<file path="config.mk">
export PLATFORM = asap7
export DESIGN_NAME = dcache_wb_flat
export DESIGN_NICKNAME = d
export VERILOG_FILES = /design/src/rtl/dcache_wb_if.sv /design/src/rtl/dcache_wb.sv /design/src/flat_wrapper.sv
export SDC_FILE = /design/constraint.sdc
export NUM_CORES = 1
export LEC_CHECK = 0
export ABC_AREA = 1
export BUFFER_PORTS_ARGS = -buffer_cell BUFx2_ASAP7_75t_R
export CORE_MARGIN = 0.5
export CORE_UTILIZATION = 45
export CORNER = WC
export CTS_CLUSTER_SIZE = 28
export DETAILED_ROUTE_END_ITERATION = 6
export SLEW_MARGIN = 40
export SYNTH_ARGS = -nofsm -noshare
export SYNTH_HDL_FRONTEND = slang
export SYNTH_SLANG_ARGS = --single-unit
</file>
<file path="constraint.sdc">
# times in ps, capacitances in fF
create_clock -name clk -period 1780 [get_ports clk]
set_input_delay 178 -clock clk [delete_from_list [all_inputs] [get_ports clk]]
set_output_delay 178 -clock clk [all_outputs]
set_load 1 [all_outputs]
</file>
<file path="src/rtl/dcache_wb_if.sv">
// dcache_wb_if: bundles the processor D-cache port and the 128-bit line
// memory port of dcache_wb.
//   slave  : the cache side (consumes proc_* requests, initiates mem_* transfers)
//   master : the environment side (pipeline MEM stage plus memory model/arbiter)
// Processor side: proc_read/proc_write/proc_addr/proc_wdata in, proc_stall/proc_rdata out.
// Memory side   : mem_read/mem_write/mem_addr/mem_wdata out, mem_ready/mem_rdata in.
interface dcache_wb_if;
   logic         proc_read;
   logic         proc_write;
   logic [29:0]  proc_addr;
   logic [31:0]  proc_wdata;
   logic         proc_stall;
   logic [31:0]  proc_rdata;
   logic         mem_read;
   logic         mem_write;
   logic [27:0]  mem_addr;
   logic [127:0] mem_wdata;
   logic         mem_ready;
   logic [127:0] mem_rdata;

   modport slave (
      input  proc_read, proc_write, proc_addr, proc_wdata, mem_ready, mem_rdata,
      output proc_stall, proc_rdata, mem_read, mem_write, mem_addr, mem_wdata
   );

   modport master (
      output proc_read, proc_write, proc_addr, proc_wdata, mem_ready, mem_rdata,
      input  proc_stall, proc_rdata, mem_read, mem_write, mem_addr, mem_wdata
   );
endinterface

</file>
<file path="src/rtl/dcache_wb.sv">
// dcache_wb: direct-mapped, write-back, write-allocate data cache with
// 4-word (128-bit) lines.
// Ports:
//   clk      : clock, rising edge
//   rst_n    : asynchronous active-low reset (invalidates every line)
//   bus      : dcache_wb_if.slave -- processor request/response plus line memory port
//   hit_cnt  : (DCACHE_PERF_EN only) requests that hit on first presentation
//   miss_cnt : (DCACHE_PERF_EN only) misses, one per refill/eviction sequence
// Optional feature macro: DCACHE_PERF_EN adds the performance counters.
//
// state | meaning
// IDLE  | serving hits; a miss launches WB or ALLOC
// WB    | dirty victim line being written back, waiting for mem_ready
// ALLOC | refill of the requested line, waiting for mem_ready
module dcache_wb #(
   parameter int INDEX_W = 3,
   parameter int TAG_W   = 25
) (
   input  logic         clk,
   input  logic         rst_n,
   dcache_wb_if.slave   bus
`ifdef DCACHE_PERF_EN
   ,
   output logic [31:0]  hit_cnt,
   output logic [31:0]  miss_cnt
`endif
);
   localparam int NUM_SETS = 2**INDEX_W;

   typedef enum logic [1:0] {IDLE = 2'd0, WB = 2'd1, ALLOC = 2'd2} state_t;

   state_t               state;
   logic [NUM_SETS-1:0]  valid;
   logic [NUM_SETS-1:0]  dirty;
   logic [TAG_W-1:0]     tag_mem  [NUM_SETS];
   logic [127:0]         data_mem [NUM_SETS];

   logic [INDEX_W-1:0]   idx;
   logic [TAG_W-1:0]     req_tag;
   logic [1:0]           off;
   logic [127:0]         line;
   logic                 req;
   logic                 hit;

   assign idx     = bus.proc_addr[INDEX_W+1:2];
   assign req_tag = bus.proc_addr[29:INDEX_W+2];
   assign off     = bus.proc_addr[1:0];
   assign line    = data_mem[idx];
   assign req     = bus.proc_read | bus.proc_write;
   assign hit     = valid[idx] && (tag_mem[idx] == req_tag);

   assign bus.proc_stall = (state != IDLE) || (req && !hit);
   // a simultaneous write wins, so a read only returns data when alone
   assign bus.proc_rdata = (state == IDLE && bus.proc_read && !bus.proc_write && hit)
                           ? line[{off, 5'b0} +: 32] : 32'd0;

   // Tag/data arrays carry no reset; valid bits alone qualify their contents.
   always_ff @(posedge clk) begin
      if (state == IDLE && bus.proc_write && hit) begin
         data_mem[idx][{off, 5'b0} +: 32] <= bus.proc_wdata;
      end else if (state == ALLOC && bus.mem_ready) begin
         data_mem[idx] <= bus.mem_rdata;
         tag_mem[idx]  <= req_tag;
      end
   end

   always_ff @(posedge clk or negedge rst_n) begin
      if (!rst_n) begin
         state         <= IDLE;
         valid         <= '0;
         dirty         <= '0;
         bus.mem_read  <= 1'b0;
         bus.mem_write <= 1'b0;
         bus.mem_addr  <= '0;
         bus.mem_wdata <= '0;
      end else begin
         case (state)
            IDLE: begin
               if (req && !hit) begin
                  if (valid[idx] && dirty[idx]) begin
                     state         <= WB;
                     bus.mem_write <= 1'b1;
                     bus.mem_addr  <= {tag_mem[idx], idx};
                     bus.mem_wdata <= line;
                  end else begin
                     state        <= ALLOC;
                     bus.mem_read <= 1'b1;
                     bus.mem_addr <= {req_tag, idx};
                  end
               end else if (bus.proc_write && hit) begin
                  dirty[idx] <= 1'b1;
               end
            end
            WB: begin
               if (bus.mem_ready) begin
                  state         <= ALLOC;
                  bus.mem_write <= 1'b0;
                  bus.mem_read  <= 1'b1;
                  bus.mem_addr  <= {req_tag, idx};
               end
            end
            ALLOC: begin
               if (bus.mem_ready) begin
                  state        <= IDLE;
                  bus.mem_read <= 1'b0;
                  valid[idx]   <= 1'b1;
                  dirty[idx]   <= 1'b0;
               end
            end
            default: state <= IDLE;
         endcase
      end
   end

`ifdef DCACHE_PERF_EN
   // The request that caused a refill hits one cycle after ALLOC; that
   // completion belongs to the miss, so just_filled masks it from hit_cnt.
   logic just_filled;

   always_ff @(posedge clk or negedge rst_n) begin
      if (!rst_n) begin
         hit_cnt     <= '0;
         miss_cnt    <= '0;
         just_filled <= 1'b0;
      end else begin
         just_filled <= (state == ALLOC) && bus.mem_ready;
         if (state == IDLE && req && hit && !just_filled) hit_cnt <= hit_cnt + 32'd1;
         if (state == IDLE && req && !hit) miss_cnt <= miss_cnt + 32'd1;
      end
   end
`endif
endmodule

</file>
<file path="src/flat_wrapper.sv">
// flat-port wrapper written by rule: the top's interface ports become plain ports
module dcache_wb_flat 
#(
   parameter int INDEX_W = 3,
   parameter int TAG_W   = 25
)
  (clk, rst_n, bus_proc_read, bus_proc_write, bus_proc_addr, bus_proc_wdata, bus_mem_ready, bus_mem_rdata, bus_proc_stall, bus_proc_rdata, bus_mem_read, bus_mem_write, bus_mem_addr, bus_mem_wdata);
  dcache_wb_if bus_i ();
  input  logic clk;
  input  logic rst_n;
  input wire logic [$bits(bus_i.proc_read)-1:0] bus_proc_read;
  input wire logic [$bits(bus_i.proc_write)-1:0] bus_proc_write;
  input wire logic [$bits(bus_i.proc_addr)-1:0] bus_proc_addr;
  input wire logic [$bits(bus_i.proc_wdata)-1:0] bus_proc_wdata;
  input wire logic [$bits(bus_i.mem_ready)-1:0] bus_mem_ready;
  input wire logic [$bits(bus_i.mem_rdata)-1:0] bus_mem_rdata;
  output wire logic [$bits(bus_i.proc_stall)-1:0] bus_proc_stall;
  output wire logic [$bits(bus_i.proc_rdata)-1:0] bus_proc_rdata;
  output wire logic [$bits(bus_i.mem_read)-1:0] bus_mem_read;
  output wire logic [$bits(bus_i.mem_write)-1:0] bus_mem_write;
  output wire logic [$bits(bus_i.mem_addr)-1:0] bus_mem_addr;
  output wire logic [$bits(bus_i.mem_wdata)-1:0] bus_mem_wdata;
  assign bus_i.proc_read = bus_proc_read;
  assign bus_i.proc_write = bus_proc_write;
  assign bus_i.proc_addr = bus_proc_addr;
  assign bus_i.proc_wdata = bus_proc_wdata;
  assign bus_i.mem_ready = bus_mem_ready;
  assign bus_i.mem_rdata = bus_mem_rdata;
  assign bus_proc_stall = bus_i.proc_stall;
  assign bus_proc_rdata = bus_i.proc_rdata;
  assign bus_mem_read = bus_i.mem_read;
  assign bus_mem_write = bus_i.mem_write;
  assign bus_mem_addr = bus_i.mem_addr;
  assign bus_mem_wdata = bus_i.mem_wdata;
  dcache_wb #(.INDEX_W(INDEX_W), .TAG_W(TAG_W)) u_core (.clk(clk), .rst_n(rst_n), .bus(bus_i));
endmodule
</file>
==> flow_summary.yaml, run 1 <==
sta:
  tns_ps: 0
  setup_viol: 0
  fmax_mhz: 747
  finalHoldViolations: 0
  slew_headroom_pct: 32.9
  worst_pin_slew_ps: 215
  rsz0062_at_grt: "no"
  clock_skew_ps: 20.8
  hold_slack_ps: 51.6
  finalCritPeriodShare_pct: 75.2
  maxSlewViolCount: 0
  layout_min_cycle_time_ps: 1338
setup_path:
  path_cells: "BUFx8 -> INVx11 -> BUFx24 -> BUFx6f -> NOR2x2 -> BUFx6f -> BUFx5 -> BUFx16f -> BUFx12f -> AO221x1 -> NOR2x1 -> INVx1 -> AOI22x1 -> AOI211x1 -> BUFx2"
  critical_path_class: "input pin to output pin"
  critPathMaxFanout: 51
  slowest_stage: "NOR2x2"
  slowest_delay_ps: 123
  cp_common_cell: "BUFx6f"
  path_buf_inv: 10
  worstPathArrival_ps: 1160
  critical-path-top-delay-family: "buffers and inverters"
  critPathCaptureType: "output pin"
  critical_path_required_ps: 1602
  crit_path_start_kind: "input pin"
clock_tree:
  clkLatencyLatePin_ps: 148
  cts_resized: 0
  clock_sinks: 1400
  clock_path_buffers: 3
  cts_root_buffer: "BUFx16f"
  clk_pin_slew_ps: 20
  cts_tree: "built"
  cts_inserted_buffers: 85
  post-cts-setup-buffers: 0
  cts.hold.buffers_added: 0
  htreeDepth: 3
logic_synthesis:
  yosysWarnings: 1
  synth.distinct_cells: 43
  synthXorXnorAreaFrac_pct: 0.218
  avgSynthCellArea_um2: 0.132
  synth-main-ff-cell: "DFFHQNx1"
  async_reset_ff_share_pct: 12.6
  postSynthCellCount: 9467
  yosysSeqAreaShare_pct: 33.9
  yosysTopAreaCell: "DFFHQNx1"
  synth_comb_area_leader: "simple AND/OR/NAND/NOR gates"
  synthSimpleGateAreaFrac_pct: 33.5
  synthAdderAreaFrac_pct: 0
  syn_area_mm2: 0.00125
  synth-seq-cells: 1400
  synth_compound_area_share_pct: 20.1
  synth_top_area_share_pct: 28.6
  yosys-top-cells-area: "DFFHQNx1 (29%), NAND3x1 (14%), OAI21x1 (10%), NAND2x1 (8.0%), NAND2x2 (5.4%)"
place:
  dp_cells: 9999
  io_buffer_count: 385
  hpwlAfterDp_mm: 23.6
  place.gp.congestion: 0.608
  placed_area_mm2: 0.00126
die:
  start_util_pct: 45.1
  fp.dieH_um: 53.7
  die_w_um: 53.7
  core-area_mm2: 0.00277
  placementRows: 195
  io_pins: 386
  die_area_mm2: 0.00288
run_status:
  status: "completed"
cells_and_area:
  final_common_cell: "INVx1"
  diodes: 0
  instances_no_fill: 10300
  syn_to_final_growth_pct: 7.03
  drive_gt1_share_pct: 17.7
  mostFrequentLayoutCells: "INVx1 (1,418), DFFHQNx1 (1,224), NAND2x1 (1,147), NAND3x1 (1,095), OAI21x1 (1,075)"
  design_area_mm2: 0.00134
  finalNetCount: 9825
pwr:
  leakage_nw: 15000
  finalPower_w: 0.00377
  ir_drop_mv: 1.45
  p_clk_share_pct: 19.0
  swShare_pct: 37.2
  powerDensity_mw_per_mm2: 2820
  switching_power_w: 0.00140
  power_frac_seq_pct: 39.2
  p_comb_share_pct: 41.8
  p_int_w: 0.00235
global_routing:
  grt_pass1_vias: 72400
  globalRouteTotalUtil_pct: 13.7
  grt_max_degree: 98
  grt_pass1_wl_mm: 47.7
  overflow: 0
detailed_routing:
  first_pass_iters: 5
  wl_per_cell_um: 3.30
  drc: 0
  drtAntennaViolNets: 0
  vias: 85100
  drtIter0Drc: 1751
  wl_mm: 34.0
  via_per_inst: 8.28
flow_run:
  drv_cap: 0
worst_hold_path:
  hold_path.class: "input pin to async pin"
-- cells in the mapped netlist (all sizes together) (2+ instances only) --
| library cell | n |
|---|---|
| OR4 | 32 |
| AOI221 | 63 |
| XNOR2 | 3 |
| OR5 | 2 |
| OAI21 | 1075 |
| BUF | 929 |
| OA21 | 27 |
| DFFHQN | 1224 |
| AOI211 | 35 |
| AO221 | 11 |
| NOR3 | 25 |
| AO32 | 176 |
| AND5 | 8 |
| OA221 | 2 |
| NAND3 | 1099 |
| XOR2 | 14 |
| AND4 | 6 |
| AOI21 | 48 |
| AO22 | 18 |
| AO21 | 461 |
| OAI22 | 2 |
| NOR2 | 294 |
| INV | 1438 |
| OA211 | 82 |
| AND3 | 351 |
| NAND2 | 1608 |
| AOI22 | 159 |
| DFFASRHQN | 176 |
| AND2 | 91 |
| OR3 | 7 |
-- worst register-to-register path: cells and delay by family, from the launching register on --
| family | cells | stage delay (ps) |
|---|---|---|
| and+or+nand+nor | 13 | 403 |
| buffers and inverters | 6 | 388 |
| DFF | 1 | 84 |
| AOI/OAI and AO/OA | 1 | 105 |
-- cell type report --
class	instances	area, um2
Tie cell	176	7.70
Timing Repair Buffer	830	104
Clock buffer	135	43.6
Multi-Input combinational cell	5699	673
Fill cell	13400	1430
Clock inverter	22	3.51
Tap cell	587	17.1
Sequential cell	1400	424
Inverter	1438	64.6
-- stage by stage --
stage | util, % | setup WS [ps]
floorplan | - | 911
global placement | 44.5 | 312
detailed placement | 45.5 | 335
CTS | 47.2 | 446
global route | 48.2 | 442
finish | 48.2 | 442
-- sequential cells by signal (all words and copies together), names as in the netlist --
| signal | flops |
|---|---|
| u_core.bus.mem_addr | 28 |
| u_core.valid | 8 |
| u_core.data_mem | 1024 |
| u_core.dirty | 8 |
| u_core.bus.mem_read | 1 |
| u_core.bus.mem_write | 1 |
| u_core.bus.mem_wdata | 128 |
| u_core.tag_mem | 200 |
| u_core.state | 2 |
-- per-layer routing --
metal  vias up  global-route usage (%)  wire [um]
M1       30800                       -          -
M2       48600                    33.1      13000
M3        5232                    26.6      15800
M4         549                    4.61       4090
M5           4                    2.79       1070
M6           2                       0          0
M7           -                  0.0514         14
-- logic make-up after synthesis --
family,count (synthesis)
buffers and inverters,2367
AOI/OAI and AO/OA,2159
xor gates and xnor gates,17
and+or+nand+nor,3523
other,1
DFF,1400
-- worst paths after layout --
path / startpoint / end / slack, ps / cells after the start
setup / recovery: bus_proc_addr[2] / bus_proc_rdata[21] / 442 / 15
hold / removal: rst_n / u_core.bus.mem_wdata[18] / 52 / 1
setup reg to reg: u_core.tag_mem[7][8] / u_core.data_mem[7][41] / 772 / 20
hold reg to reg: u_core.valid[3] / u_core.valid[3] / 85 / 1
max in group asynchronous: rst_n / u_core.bus.mem_addr[6] / 1405 / 3
min in group clk: bus_mem_ready / u_core.state[1] / 85 / 3
-- power by group through the flow --
stage	clock network, W	logic [W]	registers [W]
2_1_floorplan	0	0.00134	0.00149
3_5_place_dp	0	0.00152	0.00151
5_1_grt	0.000742	0.00165	0.00149
6_report	0.000716	0.00158	0.00148
4_1_cts	0.000718	0.00152	0.00148
3_3_place_gp	0	0.00145	0.00150
Note: power is estimated with default switching activity, not from simulation.
==> inputs of run 2 (changes only) <==
PLACE_DENSITY = 0.66   (was default)
clock period = 1080 ps   (was 1780 ps; I/O delays follow)
==> run 2 against run 1 <==
  * Die area is the same
  * Sequential power rose by 64%
  * Combinational power increased by 59%
  * Register-to-register slack got worse by 580 ps
  * Worst setup slack worse by 390 ps
  * Clock skew is 0.62 ps lower
  * Critical path type unchanged
==> flow_summary.yaml, run 2 (synthesized netlist as in run 1, its figures left out) <==
setup_path:
  critical_path_class: "input pin to output pin"
  critPathMaxFanout: 47
  crit_path_start_kind: "input pin"
  worstPathArrival_ps: 923
  critPathCaptureType: "output pin"
  critical_path_required_ps: 972
place:
  io_buffer_count: 385
  dp_cells: 10100
  place.gp.congestion: 0.648
  hpwlAfterDp_mm: 23.6
sta:
  clock_skew_ps: 20.1
  finalHoldViolations: 0
  tns_ps: 0
  fmax_mhz: 970
  rsz0062_at_grt: "no"
  finalCritPeriodShare_pct: 95.5
  setup_viol: 0
  layout_min_cycle_time_ps: 1031
  worst_pin_slew_ps: 204
  maxSlewViolCount: 0
  slew_headroom_pct: 36.1
cells_and_area:
  mostFrequentLayoutCells: "INVx1 (1,419), DFFHQNx1 (1,224), NAND2x1 (1,147), NAND3x1 (1,095), OAI21x1 (1,075)"
  top_register: "u_core.data_mem"
  final_common_cell: "INVx1"
  diodes: 0
  instances_no_fill: 10300
  fill_cells: 13000
  syn_to_final_growth_pct: 6.26
  largest_reg_flops: 1024
  drive_gt1_share_pct: 18.0
  top_regs: "u_core.data_mem: 1024 flops, u_core.tag_mem: 200 flops, u_core.bus.mem_wdata: 128 flops"
  finalNetCount: 9862
clock_tree:
  clk_pin_slew_ps: 21
  cts_inserted_buffers: 85
  clkLatencyLatePin_ps: 145
  post-cts-setup-buffers: 0
  cts_root_buffer: "BUFx16f"
  htreeDepth: 3
  clock_path_buffers: 3
  cts.hold.buffers_added: 6
  cts_tree: "built"
  clock_sinks: 1400
detailed_routing:
  m4_length_mm: 4.59
  via_per_inst: 8.27
  drc: 0
  drt-m2-wl_mm: 12.0
  drtAntennaViolNets: 0
  wl_mm: 33.4
  m3_length_mm: 15.6
  top_layer_used: "M7"
  vias: 85400
  first_pass_iters: 5
  wl_per_cell_um: 3.23
  drtIter0Drc: 1704
die:
  die_w_um: 53.7
  die_area_mm2: 0.00288
  fp.dieH_um: 53.7
  io_pins: 386
  placementRows: 195
  core-area_mm2: 0.00277
  start_util_pct: 45.1
pwr:
  switching_power_w: 0.00231
  p_comb_share_pct: 40.7
  leakage_nw: 14500
  power_frac_seq_pct: 39.3
  ir_drop_mv: 2.06
  powerDensity_mw_per_mm2: 4660
  p_int_w: 0.00386
  p_clk_share_pct: 20.0
  swShare_pct: 37.4
global_routing:
  grt_max_degree: 92
  overflow: 0
  globalRouteTotalUtil_pct: 13.5
  grt_pass1_vias: 73700
  grt_pass1_wl_mm: 47.3
run_status:
  status: "completed"
worst_hold_path:
  hold_path.class: "input pin to async pin"
flow_run:
  drv_cap: 0
-- run 2: worst max-delay path, stage by stage --
cell	delay [ps]
BUFx8	53
INVx11	56
BUFx6f	74
AND3x1	108
INVx4	60
BUFx5	73
OA211x2	77
OA211x2	58
INVx1	65
AOI22x1	43
AOI211x1	34
BUFx2	43
-- run 2: metal layers --
layer | global-route usage (%) | up-vias
M7 | 0.162 | -
M2 | 32.3 | 47900
M4 | 4.44 | 588
M1 | - | 30900
M5 | 2.89 | 37
M3 | 26.4 | 5955
M6 | 0.0386 | 16
-- run 2: area by class of cell --
cell class | instances | area [um2] | area share [%]
multi-input cells | 5699 | 673 | 50.7
flip-flops and latches | 1400 | 424 | 31.9
repair buffers | 867 | 91.5 | 6.89
inverters | 1438 | 64.6 | 4.86
clock buffers | 131 | 46.2 | 3.48
well taps | 587 | 17.1 | 1.29
tie cells | 176 | 7.70 | 0.580
clock inverters | 28 | 4.21 | 0.317
-- run 2: worst paths after layout --
path,end,slack [ps],start,cells past startpoint
hold reg to reg,u_core.valid[2],86,u_core.valid[2],1
min in group clk,u_core.tag_mem[1][2],23,bus_proc_addr[7],2
setup / recovery,bus_proc_rdata[3],49,bus_proc_addr[2],12
max in group asynchronous,u_core.bus.mem_addr[17],790,rst_n,6
hold / removal,u_core.bus.mem_wdata[53],23,rst_n,3
setup reg to reg,u_core.data_mem[7][63],192,u_core.tag_mem[1][8],17
-- run 2: metrics by stage --
stage | utilization, % | instance area, um2 | power (W) | setup WS (ps) | hold slack, ps
5_1_grt | 47.9 | 1330 | 0.00637 | 36.6 | 9.41
3_3_place_gp | 45.1 | 1250 | 0.00489 | 71.4 | 84.1
6_report | 47.9 | 1330 | 0.00619 | 48.8 | 22.9
4_1_cts | 47.3 | 1310 | 0.00615 | 67.5 | 0.0284
3_5_place_dp | 45.4 | 1260 | 0.00495 | 70.2 | 84.9
2_1_floorplan | - | 1260 | 0.00466 | 351 | 79.6
-- run 2: power groups by stage --
stage          Combinational, W  Sequential (W)  Clock, W
6_report                0.00252         0.00243   0.00124
5_1_grt                 0.00264         0.00246   0.00128
4_1_cts                 0.00248         0.00244   0.00124
3_5_place_dp            0.00247         0.00248         0
3_3_place_gp            0.00242         0.00247         0
2_1_floorplan           0.00220         0.00246         0
